==> config.mk <==
export PLATFORM = asap7
export DESIGN_NAME = instr_encode
export DESIGN_NICKNAME = d
export VERILOG_FILES = /design/src/rtl/rv_isa_pkg.sv /design/src/rtl/instr_pack.sv /design/src/rtl/instr_encode.sv
export SDC_FILE = /design/constraint.sdc
export NUM_CORES = 1
export LEC_CHECK = 0
export ABC_AREA = 1
export BUFFER_PORTS_ARGS = -buffer_cell BUFx2_ASAP7_75t_R
export CAP_MARGIN = 15
export CELL_PAD_IN_SITES_DETAIL_PLACEMENT = 0
export CELL_PAD_IN_SITES_GLOBAL_PLACEMENT = 1
export CORE_MARGIN = 1.5
export CORE_UTILIZATION = 35
export CORNER = BC
export CTS_BUF_LIST = BUFx4_ASAP7_75t_R BUFx8_ASAP7_75t_R
export CTS_CLUSTER_DIAMETER = 30
export DETAILED_ROUTE_END_ITERATION = 7
export GPL_ROUTABILITY_DRIVEN = 0
export PLACE_DENSITY_LB_ADDON = 0.1
export SLEW_MARGIN = 20
export SYNTH_ARGS = -nofsm -noshare
export SYNTH_HDL_FRONTEND = slang
export SYNTH_SLANG_ARGS = --single-unit
==> constraint.sdc <==
# times in ps, capacitances in fF
create_clock -name clk -period 250 [get_ports clk]
set_input_delay 25 -clock clk [delete_from_list [all_inputs] [get_ports clk]]
set_output_delay 25 -clock clk [all_outputs]
set_load 0.5 [all_outputs]
==> src/rtl/rv_isa_pkg.sv <==
// rtl/rv_isa_pkg.sv - RV32I opcode constants, NOP word and instruction format classification
package rv_isa_pkg;

  localparam logic [6:0] OP_R      = 7'b0110011;
  localparam logic [6:0] OP_IMM    = 7'b0010011;
  localparam logic [6:0] OP_LOAD   = 7'b0000011;
  localparam logic [6:0] OP_JALR   = 7'b1100111;
  localparam logic [6:0] OP_STORE  = 7'b0100011;
  localparam logic [6:0] OP_BRANCH = 7'b1100011;
  localparam logic [6:0] OP_LUI    = 7'b0110111;
  localparam logic [6:0] OP_AUIPC  = 7'b0010111;
  localparam logic [6:0] OP_JAL    = 7'b1101111;

  localparam logic [31:0] NOP = 32'h00000013;

  typedef enum logic [2:0] {FMT_R, FMT_I, FMT_S, FMT_B, FMT_U, FMT_J, FMT_BAD} fmt_e;

  function automatic fmt_e fmt_of(input logic [6:0] op);
    case (op)
      OP_R:                      return FMT_R;
      OP_IMM, OP_LOAD, OP_JALR:  return FMT_I;
      OP_STORE:                  return FMT_S;
      OP_BRANCH:                 return FMT_B;
      OP_LUI, OP_AUIPC:          return FMT_U;
      OP_JAL:                    return FMT_J;
      default:                   return FMT_BAD;
    endcase
  endfunction

endpackage

==> src/rtl/instr_pack.sv <==
// rtl/instr_pack.sv - combinational RV32I field packer; unencodable field sets collapse to NOP
module instr_pack
  import rv_isa_pkg::*;
(
  input  logic [6:0]  opcode,
  input  logic [2:0]  func3,
  input  logic        func7,
  input  logic [4:0]  Rs1,
  input  logic [4:0]  Rs2,
  input  logic [4:0]  Rd,
  input  logic [31:0] imme,
  output logic [31:0] word,
  output logic        legal
);

  fmt_e        fmt;
  logic        is_shift;
  logic        i_ok;
  logic        b_ok;
  logic        j_ok;
  logic [31:0] raw;

  always_comb begin
    fmt      = fmt_of(opcode);
    is_shift = (opcode == OP_IMM) && ((func3 == 3'b001) || (func3 == 3'b101));
    // immediate must be a sign extension of the bits the format can hold
    i_ok     = (&imme[31:11]) || !(|imme[31:11]);
    b_ok     = ((&imme[31:12]) || !(|imme[31:12])) && !imme[0];
    j_ok     = ((&imme[31:20]) || !(|imme[31:20])) && !imme[0];
    raw      = '0;
    legal    = 1'b0;
    case (fmt)
      FMT_R: begin
        raw   = {1'b0, func7, 5'b00000, Rs2, Rs1, func3, Rd, opcode};
        legal = 1'b1;
      end
      FMT_I: begin
        if (is_shift) begin
          raw   = {1'b0, func7, 5'b00000, imme[4:0], Rs1, func3, Rd, opcode};
          legal = (imme[31:5] == '0);
        end else begin
          raw   = {imme[11:0], Rs1, func3, Rd, opcode};
          legal = i_ok;
        end
      end
      FMT_S: begin
        raw   = {imme[11:5], Rs2, Rs1, func3, imme[4:0], opcode};
        legal = i_ok;
      end
      FMT_B: begin
        raw   = {imme[12], imme[10:5], Rs2, Rs1, func3, imme[4:1], imme[11], opcode};
        legal = b_ok;
      end
      FMT_U: begin
        raw   = {imme[31:12], Rd, opcode};
        legal = (imme[11:0] == '0);
      end
      FMT_J: begin
        raw   = {imme[20], imme[10:1], imme[11], imme[19:12], Rd, opcode};
        legal = j_ok;
      end
      default: begin
        raw   = '0;
        legal = 1'b0;
      end
    endcase
    word = legal ? raw : NOP;
  end

endmodule

==> src/rtl/instr_encode.sv <==
// rtl/instr_encode.sv - burst-bounded RV32I encoder streaming packed words to instruction memory
module instr_encode
  import rv_isa_pkg::*;
#(
  parameter int ADDR_W = 10,
  parameter int LEN_W  = 10
) (
  input  logic              clk,
  input  logic              rst,
  input  logic              start,
  input  logic [ADDR_W-1:0] base_addr,
  input  logic [LEN_W-1:0]  len,
  input  logic              in_valid,
  output logic              in_ready,
  input  logic [6:0]        opcode,
  input  logic [2:0]        func3,
  input  logic              func7,
  input  logic [4:0]        Rs1,
  input  logic [4:0]        Rs2,
  input  logic [4:0]        Rd,
  input  logic [31:0]       imme,
  output logic              out_valid,
  input  logic              out_ready,
  output logic [31:0]       instr_out,
  output logic [ADDR_W-1:0] addr_out,
  output logic              illegal,
  output logic              busy,
  output logic              done
);

  localparam logic [1:0] S_IDLE = 2'd0;
  localparam logic [1:0] S_RUN  = 2'd1;
  localparam logic [1:0] S_DONE = 2'd2;

  logic [1:0]        state;
  logic [LEN_W-1:0]  len_q;
  logic [LEN_W-1:0]  acc_cnt;
  logic [LEN_W-1:0]  emit_cnt;
  logic [ADDR_W-1:0] addr_q;
  logic [31:0]       pk_word;
  logic              pk_legal;
  logic              in_fire;
  logic              out_fire;
  logic              last_out;

  instr_pack u_pack (
    .opcode (opcode),
    .func3  (func3),
    .func7  (func7),
    .Rs1    (Rs1),
    .Rs2    (Rs2),
    .Rd     (Rd),
    .imme   (imme),
    .word   (pk_word),
    .legal  (pk_legal)
  );

  assign busy     = (state == S_RUN);
  assign done     = (state == S_DONE);
  assign addr_out = addr_q;
  // one output register: accept only when it is empty or draining this cycle
  assign in_ready = busy && (acc_cnt < len_q) && (!out_valid || out_ready);
  assign in_fire  = in_valid && in_ready;
  assign out_fire = out_valid && out_ready;
  assign last_out = out_fire && (emit_cnt == len_q - LEN_W'(1));

  always_ff @(posedge clk) begin
    if (rst) begin
      state     <= S_IDLE;
      len_q     <= '0;
      acc_cnt   <= '0;
      emit_cnt  <= '0;
      addr_q    <= '0;
      out_valid <= 1'b0;
      instr_out <= '0;
      illegal   <= 1'b0;
    end else begin
      case (state)
        S_IDLE, S_DONE: begin
          if (start) begin
            state    <= (len != '0) ? S_RUN : S_DONE;
            len_q    <= len;
            addr_q   <= base_addr;
            acc_cnt  <= '0;
            emit_cnt <= '0;
          end
        end
        S_RUN: begin
          if (last_out) state <= S_DONE;
        end
        default: state <= S_IDLE;
      endcase

      if (in_fire) begin
        instr_out <= pk_word;
        illegal   <= !pk_legal;
        out_valid <= 1'b1;
        acc_cnt   <= acc_cnt + LEN_W'(1);
      end else if (out_fire) begin
        out_valid <= 1'b0;
      end

      if (out_fire) begin
        addr_q   <= addr_q + ADDR_W'(1);
        emit_cnt <= emit_cnt + LEN_W'(1);
      end
    end
  end

endmodule

==> asap7_excerpts/config.mk <==
# From asap7/config.mk (excerpt)
# The design's config.mk overrides what is set with ?=.
export DONT_USE_CELLS          = *x1p*_ASAP7* *xp*_ASAP7*
export DONT_USE_CELLS          += SDF* ICG*
export PLACE_DENSITY ?= 0.60
export MIN_ROUTING_LAYER       ?= M2
export MIN_CLK_ROUTING_LAYER   ?= M4
export MAX_ROUTING_LAYER       ?= M7
==> asap7_excerpts/tech.lef <==
# From asap7/lef/asap7_tech_1x_201209.lef (excerpt)
LAYER M1
  TYPE ROUTING ;
  DIRECTION VERTICAL ;
  PITCH 0.036 ;
  WIDTH 0.018 ;
END M1
LAYER M2
  TYPE ROUTING ;
  DIRECTION HORIZONTAL ;
  WIDTH 0.018 ;
  PITCH 0.045 0.036 ;
END M2
LAYER M3
  TYPE ROUTING ;
  DIRECTION VERTICAL ;
  PITCH 0.036 ;
  WIDTH 0.018 ;
END M3
LAYER M4
  TYPE ROUTING ;
  DIRECTION HORIZONTAL ;
  PITCH 0.048 ;
  WIDTH 0.024 ;
END M4
LAYER M5
  TYPE ROUTING ;
  DIRECTION VERTICAL ;
  PITCH 0.048 ;
  WIDTH 0.024 ;
END M5
LAYER M6
  TYPE ROUTING ;
  DIRECTION HORIZONTAL ;
  PITCH 0.064 ;
  WIDTH 0.032 ;
END M6
LAYER M7
  TYPE ROUTING ;
  DIRECTION VERTICAL ;
  PITCH 0.064 ;
  WIDTH 0.032 ;
  TYPE ROUTING ;
  DIRECTION VERTICAL ;
END M7
# From asap7/lef/asap7sc7p5t_28_R_1x_220121a.lef (excerpt)
SITE asap7sc7p5t
  CLASS CORE ;
  SIZE 0.054 BY 0.270 ;
END asap7sc7p5t
==> asap7_excerpts/setRC.tcl <==
# From asap7/setRC.tcl (excerpt)
# kohm/um and fF/um, for estimates until the routed wires are extracted.
set_layer_rc -layer M2 -resistance 4.62311E-02 -capacitance 1.84542E-01
set_layer_rc -layer M3 -resistance 3.63251E-02 -capacitance 1.53955E-01
set_layer_rc -layer M4 -resistance 2.03083E-02 -capacitance 1.89434E-01
set_layer_rc -layer M5 -resistance 1.93005E-02 -capacitance 1.71593E-01
set_layer_rc -layer M6 -resistance 1.18619E-02 -capacitance 1.76146E-01
set_layer_rc -layer M7 -resistance 1.25311E-02 -capacitance 1.47030E-01
set_wire_rc -signal -resistance 3.23151E-02 -capacitance 1.73323E-01
set_wire_rc -clock -resistance 5.13971E-02 -capacitance 1.44549E-01
==> asap7_excerpts/cells.lib <==
/* Excerpt of the cell library that the flow read, with its values unchanged. Cells: for some kinds
   of gate, the type with the most instances after synthesis (run 1). Some cells of the worst setup
   path after synthesis (run 1) are included. Some of that path's arcs have their delay table, in
   full. Further tables are examples, with their first few index points only. All files have the
   units and conditions of the first. Everything else is left out. */
/* asap7/lib/NLDM/asap7sc7p5t_AO_RVT_FF_nldm_211120.lib.gz */
library (asap7sc7p5t_AO_RVT_FF_nldm_211120) {
  delay_model : table_lookup;
  capacitive_load_unit (1,ff);
  leakage_power_unit : "1pW";
  time_unit : "1ps";
  voltage_unit : "1V";
  input_threshold_pct_fall : 50;
  input_threshold_pct_rise : 50;
  nom_temperature : 0;
  nom_voltage : 0.77;
  output_threshold_pct_fall : 50;
  output_threshold_pct_rise : 50;
  slew_lower_threshold_pct_fall : 10;
  slew_lower_threshold_pct_rise : 10;
  slew_upper_threshold_pct_fall : 90;
  slew_upper_threshold_pct_rise : 90;
  operating_conditions (PVT_0P77V_0C) {
    process : 1;
    temperature : 0;
    voltage : 0.77;
  }
  cell (AOI21x1_ASAP7_75t_R) {
    area : 0.11664;
    leakage_power () {
      value : 80.7926;
    }
    pin (Y) {
      direction : output;
      function : "(!A1 * !B) + (!A2 * !B)";
      max_capacitance : 23.04;
    }
    pin (A1) {
      direction : input;
      capacitance : 1.23979;
    }
    pin (A2) {
      direction : input;
      capacitance : 1.08977;
    }
    pin (B) {
      direction : input;
      capacitance : 1.24162;
    }
  }
}
/* asap7/lib/NLDM/asap7sc7p5t_INVBUF_RVT_FF_nldm_220122.lib.gz */
library (asap7sc7p5t_INVBUF_RVT_FF_nldm_211120) {
  cell (INVx1_ASAP7_75t_R) {
    area : 0.04374;
    leakage_power () {
      value : 32.6162;
    }
    pin (Y) {
      direction : output;
      function : "!A";
      max_capacitance : 46.08;
    }
    pin (A) {
      direction : input;
      capacitance : 0.683716;
    }
  }
}
/* asap7/lib/NLDM/asap7sc7p5t_OA_RVT_FF_nldm_211120.lib.gz */
library (asap7sc7p5t_OA_RVT_FF_nldm_211120) {
  lu_table_template (delay_template_7x7_x1) {
    variable_1 : input_net_transition;
    variable_2 : total_output_net_capacitance;
  }
  cell (OAI21x1_ASAP7_75t_R) {
    area : 0.11664;
    pin (Y) {
      direction : output;
      function : "(!A1 * !A2) + (!B)";
      max_capacitance : 46.08;
      timing () {
        related_pin : "A2";
        timing_sense : negative_unate;
        timing_type : combinational;
        cell_rise (delay_template_7x7_x1) {
          index_1 ("5, 10, 20, 40, 80, 160, 320");
          index_2 ("0.72, 1.44, 2.88, 5.76, 11.52, 23.04, 46.08");
          values ( \
            "7.62249, 9.5004, 13.1941, 20.5259, 35.1274, 64.3086, 122.646", \
            "8.79694, 10.7015, 14.4116, 21.754, 36.3768, 65.5727, 123.861", \
            "10.6223, 12.7978, 16.8088, 24.1873, 38.8103, 68.0325, 126.366", \
            "13.2696, 15.9262, 20.5735, 28.794, 43.4584, 72.717, 131.206", \
            "17.2274, 20.5181, 26.2519, 36.0986, 52.9224, 82.4706, 140.835", \
            "23.354, 27.4966, 34.5892, 46.7621, 66.4664, 100.974, 160.968", \
            "32.9131, 38.2257, 47.4283, 62.7154, 87.3468, 128.026, 197.173" \
          );
        }
      }
    }
    pin (A1) {
      direction : input;
      capacitance : 1.23921;
    }
    pin (A2) {
      direction : input;
      capacitance : 1.07892;
    }
    pin (B) {
      direction : input;
      capacitance : 1.37889;
    }
  }
}
/* asap7/lib/NLDM/asap7sc7p5t_SIMPLE_RVT_FF_nldm_211120.lib.gz */
library (asap7sc7p5t_SIMPLE_RVT_FF_nldm_250407) {
  cell (NAND2x1_ASAP7_75t_R) {
    area : 0.08748;
    cell_leakage_power : 73.0228;
    leakage_power () {
      value : 73.0228;
    }
    pin (Y) {
      direction : output;
      function : "(!A) + (!B)";
      max_capacitance : 46.08;
    }
    pin (A) {
      direction : input;
      capacitance : 1.07898;
    }
    pin (B) {
      direction : input;
      capacitance : 1.08055;
    }
  }
  cell (NOR2x1_ASAP7_75t_R) {
    area : 0.08748;
    cell_leakage_power : 45.8729;
    leakage_power () {
      value : 45.8729;
    }
    pin (Y) {
      direction : output;
      function : "(!A * !B)";
      max_capacitance : 46.08;
    }
    pin (A) {
      direction : input;
      capacitance : 1.08944;
    }
    pin (B) {
      direction : input;
      capacitance : 1.10419;
    }
  }
}
/* asap7/lib/NLDM/asap7sc7p5t_SEQ_RVT_FF_nldm_220123.lib */
library (asap7sc7p5t_SEQ_RVT_FF_nldm_220123) {
  lu_table_template (delay_template_7x7) {
    variable_1 : input_net_transition;
    variable_2 : total_output_net_capacitance;
  }
  power_lut_template (passive_power_template_7x1) {
    variable_1 : input_transition_time;
  }
  cell (DFFHQNx1_ASAP7_75t_R) {
    area : 0.2916;
    leakage_power () {
      value : 150.698;
    }
    pin (QN) {
      direction : output;
      function : "IQN";
      max_capacitance : 46.08;
      timing () {
        related_pin : "CLK";
        timing_sense : non_unate;
        timing_type : rising_edge;
        cell_fall (delay_template_7x7) {
          index_1 ("5, 10, 20, 40, 80, 160, 320");
          index_2 ("0.72, 1.44, 2.88, 5.76, 11.52, 23.04, 46.08");
          values ( \
            "32.221, 35.789, 41.5655, 50.4255, 65.2031, 92.4605, 145.878", \
            "33.746, 37.3171, 43.095, 51.954, 66.7169, 93.9906, 147.409", \
            "36.461, 40.0331, 45.8049, 54.6668, 69.46, 96.7046, 150.123", \
            "40.3932, 43.9543, 49.7248, 58.5865, 73.3693, 100.627, 154.045", \
            "45.564, 49.1282, 54.8955, 63.7651, 78.5317, 105.809, 159.231", \
            "52.3004, 55.8437, 61.6145, 70.4879, 85.2735, 112.537, 165.966", \
            "60.604, 64.1543, 69.9242, 78.7897, 93.5819, 120.861, 174.31" \
          );
        }
      }
    }
    pin (CLK) {
      direction : input;
      capacitance : 0.52201;
      internal_power () {
        when : "(!D * !QN)";
        fall_power (passive_power_template_7x1) {
          index_1 ("5, 10");
          values ( \
            "0.729938, 0.724046" \
          );
        }
      }
    }
    pin (D) {
      direction : input;
      capacitance : 0.62135;
    }
    ff (IQN,IQNN) {
      clocked_on : "CLK";
      next_state : "!D";
    }
  }
}
The excerpt's cells in the synthesized netlist (run 1):

Cells by type
* NAND2x1: count 113, area of all instances 9.885 um2
* INVx1: count 102, area of all instances 4.461 um2
* DFFHQNx1: count 75, area of all instances 21.870 um2
* NOR2x1: count 75, area of all instances 6.561 um2
* AOI21x1: count 59, area of all instances 6.882 um2
* OAI21x1: count 37, area of all instances 4.316 um2
* other types (33): count 247, area of all instances 27.512 um2
* all cells: count 708, area of all instances 81.488 um2

Worst setup path after synthesis (run 1), arc by arc:

No wires, ideal clock.

* path type: register -> register
* clock arrival at the launching flip-flop: 0.0 ps

Arc by arc
* DFFHQNx1: timing arc CLK->QN, transitions rise->fall, input slew 0.0 ps, load capacitance 0.69 fF, arc delay 30.6 ps
* BUFx3: timing arc A->Y, transitions fall->fall, input slew 12.7 ps, load capacitance 6.35 fF, arc delay 19.4 ps
* NAND2x1: timing arc A->Y, transitions fall->rise, input slew 13.8 ps, load capacitance 4.21 fF, arc delay 20.2 ps
* NOR2x1: timing arc B->Y, transitions rise->fall, input slew 31.4 ps, load capacitance 5.76 fF, arc delay 26.0 ps
* NAND3x1: timing arc A->Y, transitions fall->rise, input slew 35.0 ps, load capacitance 4.09 fF, arc delay 26.1 ps
* NOR2x1: timing arc B->Y, transitions rise->fall, input slew 34.7 ps, load capacitance 2.74 fF, arc delay 18.3 ps
* XOR2x2: timing arc A->Y, transitions fall->rise, input slew 21.7 ps, load capacitance 1.38 fF, arc delay 27.8 ps
* OAI21x1: timing arc B->Y, transitions rise->fall, input slew 8.9 ps, load capacitance 1.97 fF, arc delay 10.1 ps
* OR2x2: timing arc A->Y, transitions fall->fall, input slew 13.8 ps, load capacitance 1.08 fF, arc delay 18.0 ps
* OAI21x1: timing arc A2->Y, transitions fall->rise, input slew 7.2 ps, load capacitance 1.09 fF, arc delay 9.1 ps
* AOI21x1: timing arc A2->Y, transitions rise->fall, input slew 13.4 ps, load capacitance 0.62 fF, arc delay 7.1 ps

* data arrival time: 212.8 ps
* data required time: 238.4 ps
* setup slack: 25.6 ps

==> results by group, run 1 <==
Run status
  • Status: completed

Synth
  • Synth warnings: 1
  • Yosys reg bits: 75
  • Cell variety after synth: 39
  • Net Count, Synth: 791
  • Post-Syn Area: roughly 80 sq um
  • Mean Syn Cell Area: between 0.1 and 0.15 sq um
  • Gate count after technology mapping: 708
  • Post-synthesis sequential area ratio: between 20% and 30%
  • Dominant synthesized flop cell: DFFHQNx1
  • Ys async rst share: 0%

Pwr
  • Switching portion of total power: 32.9%
  • Sequential share of power: between 40% and 50%
  • Worst vdd ir: slightly below 3 mV
  • Power per Cell Area: about 11000 nW/um^2
  • Leak pwr: 59.5 nW
  • Overall power: 1.11 mW
  • Clk network pwr share: a little over a quarter
  • Net Sw Power: 0.364 mW
  • Pint: roughly 0.74 mW
  • Logic pwr share: roughly 28%

Routing
  • WL M3: roughly 1100 um
  • Final ANT Viol Nets: 0
  • DR pass1 iterations: 3
  • WL/cell: approximately 2.1 um
  • Initial DRC count: 76
  • Via Count: 6461
  • Routed WL: about 2100 um
  • M4 wire len: around 150 um
  • DRC: 0
  • DRT M2 WL: about 800 um
  • DR vias/cell: 6.59

GRT
  • Largest net degree at the start of global routing: 47
  • Overflow after GRT: 0
  • First-pass GRT wire length: around 3300 um
  • Vias in the first global route: between 6000 and 7000
  • Overall Global Routing Usage: about 7.5%

Die
  • Chip Height: between 15 and 20 um
  • IO Count: 130
  • DIE AREA: around 330 sq um
  • Core area: approximately 230 sq um
  • Initial Utilization: 35.4%
  • Die width: ~18 um
  • Row count: 56

Timing
  • Part of the cycle the worst path needs: roughly 95%
  • RSZ-0062 raised after global routing: no
  • F_max: roughly 4.2 GHz
  • Max-slew headroom: between 60% and 70%
  • Clock Skew: roughly 3.6 ps
  • Sum Neg Setup Slack: 0 ps
  • Hold Vio Cnt, Final: 0
  • Slew at the pin closest to its max-slew limit: around 110 ps
  • Final Setup Violations: 0
  • Final min period: between 200 and 250 ps
  • Slew Limit Fails: 0

Worst setup path
  • Max incr delay on CP: 47 ps
  • Critical Path Sink Type: register
  • CP Max Fanout: 21
  • Worst Setup SP: len_q[9]
  • Critical-path cell list: XOR2x2 -> NOR2x1 -> NAND2x1 -> NOR3x1 -> NOR3x2 -> NAND2x2 -> BUFx4f -> AO21x1 -> AOI21x1
  • CP max stage cell: DFFHQNx1
  • Data arrival, critical path: ~280 ps
  • Worst r2r src: len_q[9]
  • Setup Crit Path Kind: reg2reg
  • Critical Path RT: 290 ps
  • Startpoint Class: register

Final layout
  • Filler cell count: ~1300
  • Share of cells above drive strength 1: about 32%
  • Nets: around 950
  • Commonest non-fill, non-tap cells in the layout: BUFx2, NAND2x1, INVx1, NOR2x1, DFFHQNx1
  • Reg area: approximately 22 sq um
  • Most common cell after layout, fill and taps aside: BUFx2
  • Area of the multi-input gates: about 52 sq um
  • Synth-to-layout area growth: 19.0%
  • Diodes inserted: 0

Clocking
  • CTS tree: done
  • H-tree levels: 3
  • CTS clk-pin slew, worst paths: 19 ps
  • CTS Sinks: 75
  • Clk buf depth: 2
  • CTS Buf Count: 9
  • Clock latency on the worst-skew pair: 49 ps
  • Cell at the root of the clock tree: BUFx4

Placed design
  • IO Port Bufs: between 100 and 150
  • Final HPWL DP: 1690 um

Min path
  • Hold Crit Start: len[0]
  • HP Class: in2reg

Run
  • Max_cap viols: 0
-- path summary, 6_finish.rpt --
check / end / slack, ps / cells after the start
max: instr_out[18] / 13 / 9
min: len_q[0] / 3 / 3
max reg2reg: instr_out[18] / 13 / 9
min reg2reg: illegal / 41 / 1
-- Yosys cell counts, types with 3 or more instances --
cell | n | share of area (%)
NAND2x1 | 113 | 12
INVx1 | 102 | 5.5
DFFHQNx1 | 75 | 27
NOR2x1 | 75 | 8.1
AOI21x1 | 59 | 8.4
AO21x1 | 45 | 4.8
OAI21x1 | 37 | 5.3
OA21x2 | 23 | 2.9
AND2x2 | 20 | 2.1
BUFx2 | 18 | 1.6
AO22x1 | 13 | 2.1
AND3x1 | 12 | 1.3
XOR2x2 | 11 | 2.2
NAND2x2 | 10 | 1.8
OA211x2 | 10 | 1.4
BUFx3 | 9 | 0.97
OR4x1 | 9 | 1.1
AO32x1 | 8 | 1.1
NAND3x1 | 8 | 1.6
AND4x1 | 6 | 0.75
AOI211x1 | 6 | 1.3
NOR3x1 | 6 | 1.2
INVx2 | 5 | 0.36
NOR2x2 | 4 | 0.72
AOI22x1 | 3 | 0.54
OR2x2 | 3 | 0.32
XNOR2x2 | 3 | 0.59
-- sequential cells by signal, indices dropped and copies added, names as in the netlist --
signal     cells
illegal        1
emit_cnt      10
acc_cnt       10
instr_out     31
len_q         10
addr_out      10
state          2
out_valid      1
-- repair_timing --
action / 4_1_cts / 5_1_grt
setup buffers: 0 / 0
hold buffers: 20 / 0
setup endpoints to repair: 0 / 9
endpoints found under the hold margin: 18 / 0
resized for setup: 0 / 1
-- layout make-up --
class / count / area share, %
inverters: 108 / 4.98
clock inverters: 5 / 0.346
well taps: 112 / 3.37
flip-flops and latches: 75 / 22.6
multi-input cells: 496 / 53.9
repair buffers: 173 / 13.6
clock buffers: 11 / 1.23
-- cell families (layout without fill, tap and decap cells) --
logic type / after synthesis / count (layout) / share of synthesized area (%)
AO/OA/AOI/OAI: 210 / 210 / 29.1
XOR/XNOR: 16 / 16 / 3.18
adder cells (fa/ha/maj): 1 / 1 / 0.161
buffers and inverters: 137 / 297 / 9.00
flip-flops: 75 / 75 / 26.8
AND/OR/NAND/NOR: 269 / 269 / 31.7
-- power groups by stage --
stage | Clock (mW) | Sequential (mW) | Combinational, mW
after floorplan | 0 | 0.511 | 0.224
final | 0.294 | 0.498 | 0.313
after CTS | 0.302 | 0.499 | 0.316
after global routing | 0.311 | 0.500 | 0.330
after detailed placement | 0 | 0.516 | 0.309
after global placement | 0 | 0.516 | 0.307
-- per-layer routing --
metal | track usage (%) | up-vias | share of wire, %
M7 | 0 | - | 0
M6 | 0 | 0 | 0
M5 | 2.00 | 0 | 3.4
M4 | 2.91 | 79 | 7.1
M3 | 16.1 | 290 | 51
M2 | 15.4 | 3466 | 39
M1 | - | 2626 | -
-- through the flow --
stage	setup slack [ps]	hold WS [ps]	cells	area (sq um)	util, %
global placement	9.00	40.5	944	93.9	40.8
finish	12.8	3.03	980	96.9	42.1
floorplan	25.6	27.5	708	81.5	-
CTS	7.62	0.295	980	96.9	42.1
global route	1.95	0.505	980	96.9	42.1
detailed placement	7.08	40.4	944	93.9	40.8
-- critical path, delay by kind of cell (launching register included) --
| family | cells | cell delay, ps |
|---|---|---|
| and+or+nand+nor | 5 | 80 |
| AOI/OAI and AO/OA | 2 | 34 |
| DFF | 1 | 47 |
| xor gates and xnor gates | 1 | 31 |
| buffers and inverters | 1 | 26 |
No activity file was read; power rests on OpenSTA's default activity.
==> run 2: changes to the inputs <==
- ABC_AREA: 1 -> 0
- PLACE_DENSITY: unset -> 0.69
- PLACE_DENSITY_LB_ADDON: 0.1 -> unset
==> run 2 against run 1 <==
Net effect: sequential share of layout area is 3.6 points higher; die area fell by 14%; sequential cell count is the same; count of clock-buffer cells in the layout shrank 2; register-to-register slack worse by 2 ps; worst setup slack worse by 2.1 ps; global-route usage up 0.12 points; sequential power shrank 2%; critical path type unchanged.
==> results by group, run 2 <==
Worst setup path
  • Setup Crit Path Kind: reg2reg
  • Startpoint Class: register
  • Data arrival, critical path: 280 ps
  • Critical Path Sink Type: register
  • Critical Path RT: 291 ps
  • CP Max Fanout: 25

Clocking
  • CTS Sinks: 75
  • Clk buf depth: 2
  • CTS Buf Count: 9
  • Cell at the root of the clock tree: BUFx4
  • CTS clk-pin slew, worst paths: just over 20 ps
  • H-tree levels: 3
  • Clock latency on the worst-skew pair: 49 ps
  • CTS tree: done

Synth
  • Post-Syn Area: roughly 68 sq um
  • Top-count cell post-synth: INVx1
  • Mean Syn Cell Area: approximately 0.12 sq um
  • Cell variety after synth: 40
  • Ys async rst share: 0%
  • Gate count after technology mapping: 551
  • Net Count, Synth: 634
  • Area leader, netlist: DFFHQNx1
  • Synth top area share: about a third
  • Dominant synthesized flop cell: DFFHQNx1
  • Yosys reg bits: 75
  • Largest cells by area after synthesis: DFFHQNx1, AO22x1, INVx1, AO22x2, AO21x1
  • Post-synthesis sequential area ratio: around a third
  • Synth warnings: 1
  • Top cells by count, synth: INVx1, DFFHQNx1, AO21x1

Pwr
  • Overall power: around 1.0 mW
  • Switching portion of total power: a little under a third
  • Worst vdd ir: roughly 3.0 mV
  • Pint: ~0.71 mW
  • Net Sw Power: approximately 0.32 mW
  • Sequential share of power: 47.3%
  • Logic pwr share: about a quarter
  • Power per Cell Area: 12300 nW/um^2
  • Clk network pwr share: between 20 and 30%
  • Leak pwr: 54.7 nW

GRT
  • Vias in the first global route: between 5000 and 6000
  • Largest net degree at the start of global routing: 29
  • First-pass GRT wire length: 2790 um
  • Overall Global Routing Usage: roughly 7.6%
  • Overflow after GRT: 0

Run
  • Max_cap viols: 0

Final layout
  • Commonest non-fill, non-tap cells in the layout: BUFx2, INVx1, DFFHQNx1, AO21x1, AND2x2
  • Design area: approximately 84 sq um
  • Max reg flops: 31
  • Share of cells above drive strength 1: 48.1%
  • Diodes inserted: 0
  • Largest Register: instr_out
  • Filler cell count: 1030
  • Reg area: roughly 22 sq um
  • Nets: 796
  • Area of the multi-input gates: 40.1 sq um
  • Synth-to-layout area growth: 23.2%
  • Most common cell after layout, fill and taps aside: BUFx2

Placed design
  • IO Port Bufs: ~130
  • Setup WS pre-CTS: a little under 10 ps
  • Area post-placement: between 70 and 80 sq um
  • Final HPWL DP: 1470 um

Routing
  • DR vias/cell: 7.20
  • Initial DRC count: between 100 and 150
  • DR pass1 iterations: 4
  • Via Count: 5903
  • Final ANT Viol Nets: 0
  • Routed WL: roughly 1800 um
  • DRC: 0
  • WL/cell: between 2 and 2.5 um

Timing
  • RSZ-0062 raised after global routing: no
  • F_max: between 4 and 5 GHz
  • Fin worst setup slack: between 10 and 15 ps
  • Hold Vio Cnt, Final: 0
  • Final min period: 239 ps
  • Max-slew headroom: between 70% and 80%
  • Final Setup Violations: 0
  • Part of the cycle the worst path needs: a little over nine tenths
  • Clock Skew: around 3.5 ps
  • Slew at the pin closest to its max-slew limit: approximately 74 ps
  • Slew Limit Fails: 0
  • Sum Neg Setup Slack: 0 ps

Die
  • Die width: ~17 um
  • DIE AREA: between 200 and 300 sq um
  • Row count: 51
  • Initial Utilization: a little over a third
  • Chip Height: around 17 um
  • Core area: between 150 and 200 sq um
  • IO Count: 130

Min path
  • HP Class: in2reg

Run status
  • Status: completed
-- run 2: kinds of logic (layout without fill, tap and decap cells) --
group	Yosys count	after routing	synth area share (%)
simple gates	176	176	24.7
xor+xnor	14	14	3.30
buf+inv	110	277	8.86
flops	75	75	32.2
compound gates	176	176	31.0
-- run 2: layout make-up --
| cell class | instances | area share [%] |
|---|---|---|
| Inverter | 85 | 4.48 |
| Tap cell | 102 | 3.55 |
| Timing Repair Buffer | 176 | 15.8 |
| Clock buffer | 9 | 1.10 |
| Multi-Input combinational cell | 366 | 47.9 |
| Clock inverter | 7 | 0.993 |
| Sequential cell | 75 | 26.2 |
-- run 2: final timing paths --
kind / slack (ps) / end / from / cells past startpoint
max: 11 / instr_out[10] / acc_cnt[2] / 8
min: 2 / out_valid / out_ready / 3
max reg2reg: 11 / instr_out[10] / acc_cnt[2] / 8
min reg2reg: 41 / illegal / illegal / 1
-- run 2: per-stage QoR --
step / util, % / hold slack, ps / std cells
3_5_place_dp: 41.8 / 40.6 / 777
4_1_cts: 43.5 / 0.0376 / 813
2_1_floorplan: - / 32.7 / 551
6_report: 43.8 / 2.39 / 820
5_1_grt: 43.8 / 0.0686 / 820
3_3_place_gp: 41.8 / 41.0 / 777
-- run 2: routing by layer --
| layer | vias to the layer above | global-route usage [%] | routed length, um |
|---|---|---|---|
| M7 | - | 0 | 0 |
| M6 | 0 | 0 | 0 |
| M5 | 0 | 4.14 | 129 |
| M4 | 95 | 1.82 | 129 |
| M3 | 324 | 14.3 | 837 |
| M2 | 3186 | 17.3 | 740 |
| M1 | 2298 | - | - |
-- run 2: what timing repair did --
item | in CTS | in global routing
resized for setup | 3 | 1
pin swaps | 0 | 1
hold endpoints to repair | 14 | 6
setup buffers | 6 | 1
hold buffers | 14 | 6
endpoints found under the setup margin | 1 | 1
-- run 2: power groups by stage --
stage | combinational (mW) | sequential (mW) | clock [mW]
floorplan | 0.166 | 0.506 | 0
global placement | 0.237 | 0.504 | 0
detailed placement | 0.238 | 0.505 | 0
CTS | 0.248 | 0.486 | 0.295
global route | 0.262 | 0.487 | 0.310
finish | 0.251 | 0.486 | 0.291
-- run 2: critical path, stage by stage, from the launching register on --
cell,delay (ps)
DFFHQNx2,47
INVx1,13
AO22x1,21
OR4x1,28
AOI21x1,13
BUFx3,17
OA21x2,17
AND2x2,35
AO22x2,29
==> run 3: changes to the inputs <==
- PLACE_DENSITY: 0.69 -> unset
- PLACE_DENSITY_LB_ADDON: unset -> 0.2
==> run 3 against run 2 <==
Net effect: count of clock-buffer cells in the layout unchanged; register-to-register slack improved by 9 ps; final cell count grew 0.37%; via count down 0.59%; worst setup slack got worse by 2.3 ps; sequential power hardly changed; die area stayed put; global-route usage hardly changed; sequential cell count unchanged; first-iteration DRC count decreased by 19%; clock skew shrank 0.092 ps; utilization increased by 0.12 points; critical endpoint is now in_ready.
==> results by group, run 3 (synthesized netlist as in run 2, its figures left out) <==
Run status
  • Status: completed

GRT
  • First-pass GRT wire length: 2770 um
  • Vias in the first global route: ~5400
  • Largest net degree at the start of global routing: 29
  • Overall Global Routing Usage: slightly below 8%
  • Overflow after GRT: 0

Worst setup path
  • R2R setup slack: 19 ps
  • Startpoint Class: register
  • CP Max Fanout: 4
  • Critical-path cell list: INVx1 -> OA211x2 -> OR4x1 -> AOI21x1 -> NOR2x1 -> OA21x2 -> BUFx2
  • Setup Crit Path Kind: reg2out
  • Critical Path Sink Type: output pin
  • Max incr delay on CP: 42 ps
  • RR Endpoint: instr_out[26]
  • Crit-path leading delay family: compound AO/OA/AOI/OAI gates
  • Critical Path RT: 225 ps
  • Worst r2r src: len_q[8]
  • Buffer and inverter count on the worst path: 2
  • CP max stage cell: DFFHQNx1
  • Reg2Reg Depth: 7
  • Data arrival, critical path: between 200 and 250 ps

Final layout
  • Final non-filler cell total: approximately 820
  • Most common cell after layout, fill and taps aside: BUFx2
  • Largest Register: instr_out
  • Design area: between 80 and 90 sq um
  • Share of cells above drive strength 1: approximately 48%
  • Synth-to-layout area growth: 23.5%
  • Nets: around 800
  • Commonest non-fill, non-tap cells in the layout: BUFx2, INVx1, DFFHQNx1, AO21x1, AND2x2
  • Max reg flops: 31
  • Diodes inserted: 0

Die
  • Initial Utilization: a little over a third
  • Die width: 16.9 um
  • DIE AREA: roughly 290 sq um
  • Core area: between 150 and 200 sq um
  • IO Count: 130
  • Row count: 51
  • Chip Height: roughly 17 um

Routing
  • DR pass1 iterations: 4
  • WL/cell: ~2.3 um
  • Routed WL: between 1500 and 2000 um
  • Via Count: a little under 6000
  • DR vias/cell: 7.13
  • DRC: 0
  • Final ANT Viol Nets: 0
  • Initial DRC count: 84

Min path
  • Hold Crit Start: imme[7]
  • Hold Path End: instr_out[27]
  • Hold Path Stages: 3
  • HP Class: in2reg

Timing
  • Sum Neg Setup Slack: 0 ps
  • Slew at the pin closest to its max-slew limit: approximately 90 ps
  • Slew Limit Fails: 0
  • Final Setup Violations: 0
  • Part of the cycle the worst path needs: approximately 97%
  • Hold Vio Cnt, Final: 0
  • Clock Skew: about 3.4 ps
  • F_max: between 4 and 5 GHz
  • Max-slew headroom: slightly above 70%
  • Final min period: ~240 ps
  • RSZ-0062 raised after global routing: no

Placed design
  • Area post-placement: roughly 80 sq um
  • Placed Cells: between 700 and 800
  • IO Port Bufs: about 130
  • Final HPWL DP: approximately 1500 um

Run
  • Max_cap viols: 0

Clocking
  • Post-CTS Resized: 0
  • H-tree levels: 3
  • CTS Sinks: 75
  • CTS tree: done
  • Cell at the root of the clock tree: BUFx4
  • CTS Buf Count: 9
  • CTS clk-pin slew, worst paths: 21 ps
  • Clock latency on the worst-skew pair: a little under 50 ps
  • Clk buf depth: 2

Pwr
  • Leak pwr: 54.9 nW
  • Power per Cell Area: between 10000 and 15000 nW/um^2
  • Overall power: just over 1 mW
  • Worst vdd ir: 3.51 mV
[run 3: changes by cell type in the layout (fill, tap and decap cells not counted), sizes merged]
cell  before  now
BUF      185  188
[run 3: per-layer routing]
layer | wire (um) | global-route usage, % | vias up
M7 | 0 | 0 | -
M6 | 0 | 0 | 0
M5 | 154 | 4.10 | 0
M4 | 141 | 2.74 | 104
M3 | 825 | 14.1 | 340
M2 | 742 | 17.0 | 3120
M1 | - | - | 2304
[run 3: worst max-delay path by stage]
stage,from,endpoint,cells past startpoint
2_1_floorplan,len_q[0],instr_out[10],8
5_1_grt,len_q[0],in_ready,7
6_report,len_q[0],in_ready,7
4_1_cts,acc_cnt[3],in_ready,7
3_5_place_dp,len_q[3],instr_out[9],7
3_3_place_gp,len_q[3],instr_out[9],7
[run 3: worst reg2reg max path, stage by stage (launching register included)]
cell and delay [ps]:
DFFHQNx1 49, INVx1 18, AO211x2 22, AND4x1 33
NAND3x1 14, OAI21x1 20, AND3x4 35, AO22x2 33
[run 3: cell type report]
type | instances | area (sq um)
Clock buffer | 9 | 0.919
Sequential cell | 75 | 21.9
Timing Repair Buffer | 179 | 13.5
Clock inverter | 7 | 0.846
Multi-Input combinational cell | 366 | 40.1
Tap cell | 102 | 2.97
Fill cell | 1038 | 107
Inverter | 85 | 3.75
[run 3: report_power, final]
| part | switching, mW | total [mW] | internal [mW] |
|---|---|---|---|
| combinational | 0.119 | 0.250 | 0.131 |
| clock | 0.188 | 0.294 | 0.106 |
| sequential | 0.0143 | 0.486 | 0.471 |
[run 3: metrics by stage]
| stage | worst slack, ps | hold slack (ps) | util (%) |
|---|---|---|---|
| after floorplan | 25.9 | 32.7 | - |
| after global placement | 15.3 | 40.9 | 41.9 |
| after detailed placement | 11.5 | 40.3 | 41.9 |
| after CTS | 4.61 | 0.0105 | 43.5 |
| after global routing | 0.183 | 0.156 | 43.9 |
| final | 8.43 | 3.28 | 43.9 |
[run 3: timing repair]
| action | CTS | global route |
|---|---|---|
| hold buffers | 17 | 6 |
| gates cloned | 0 | 0 |
| endpoints found under the setup margin | 1 | 1 |
| pin swaps | 0 | 0 |
| setup buffers | 2 | 3 |
| hold endpoints to repair | 17 | 6 |
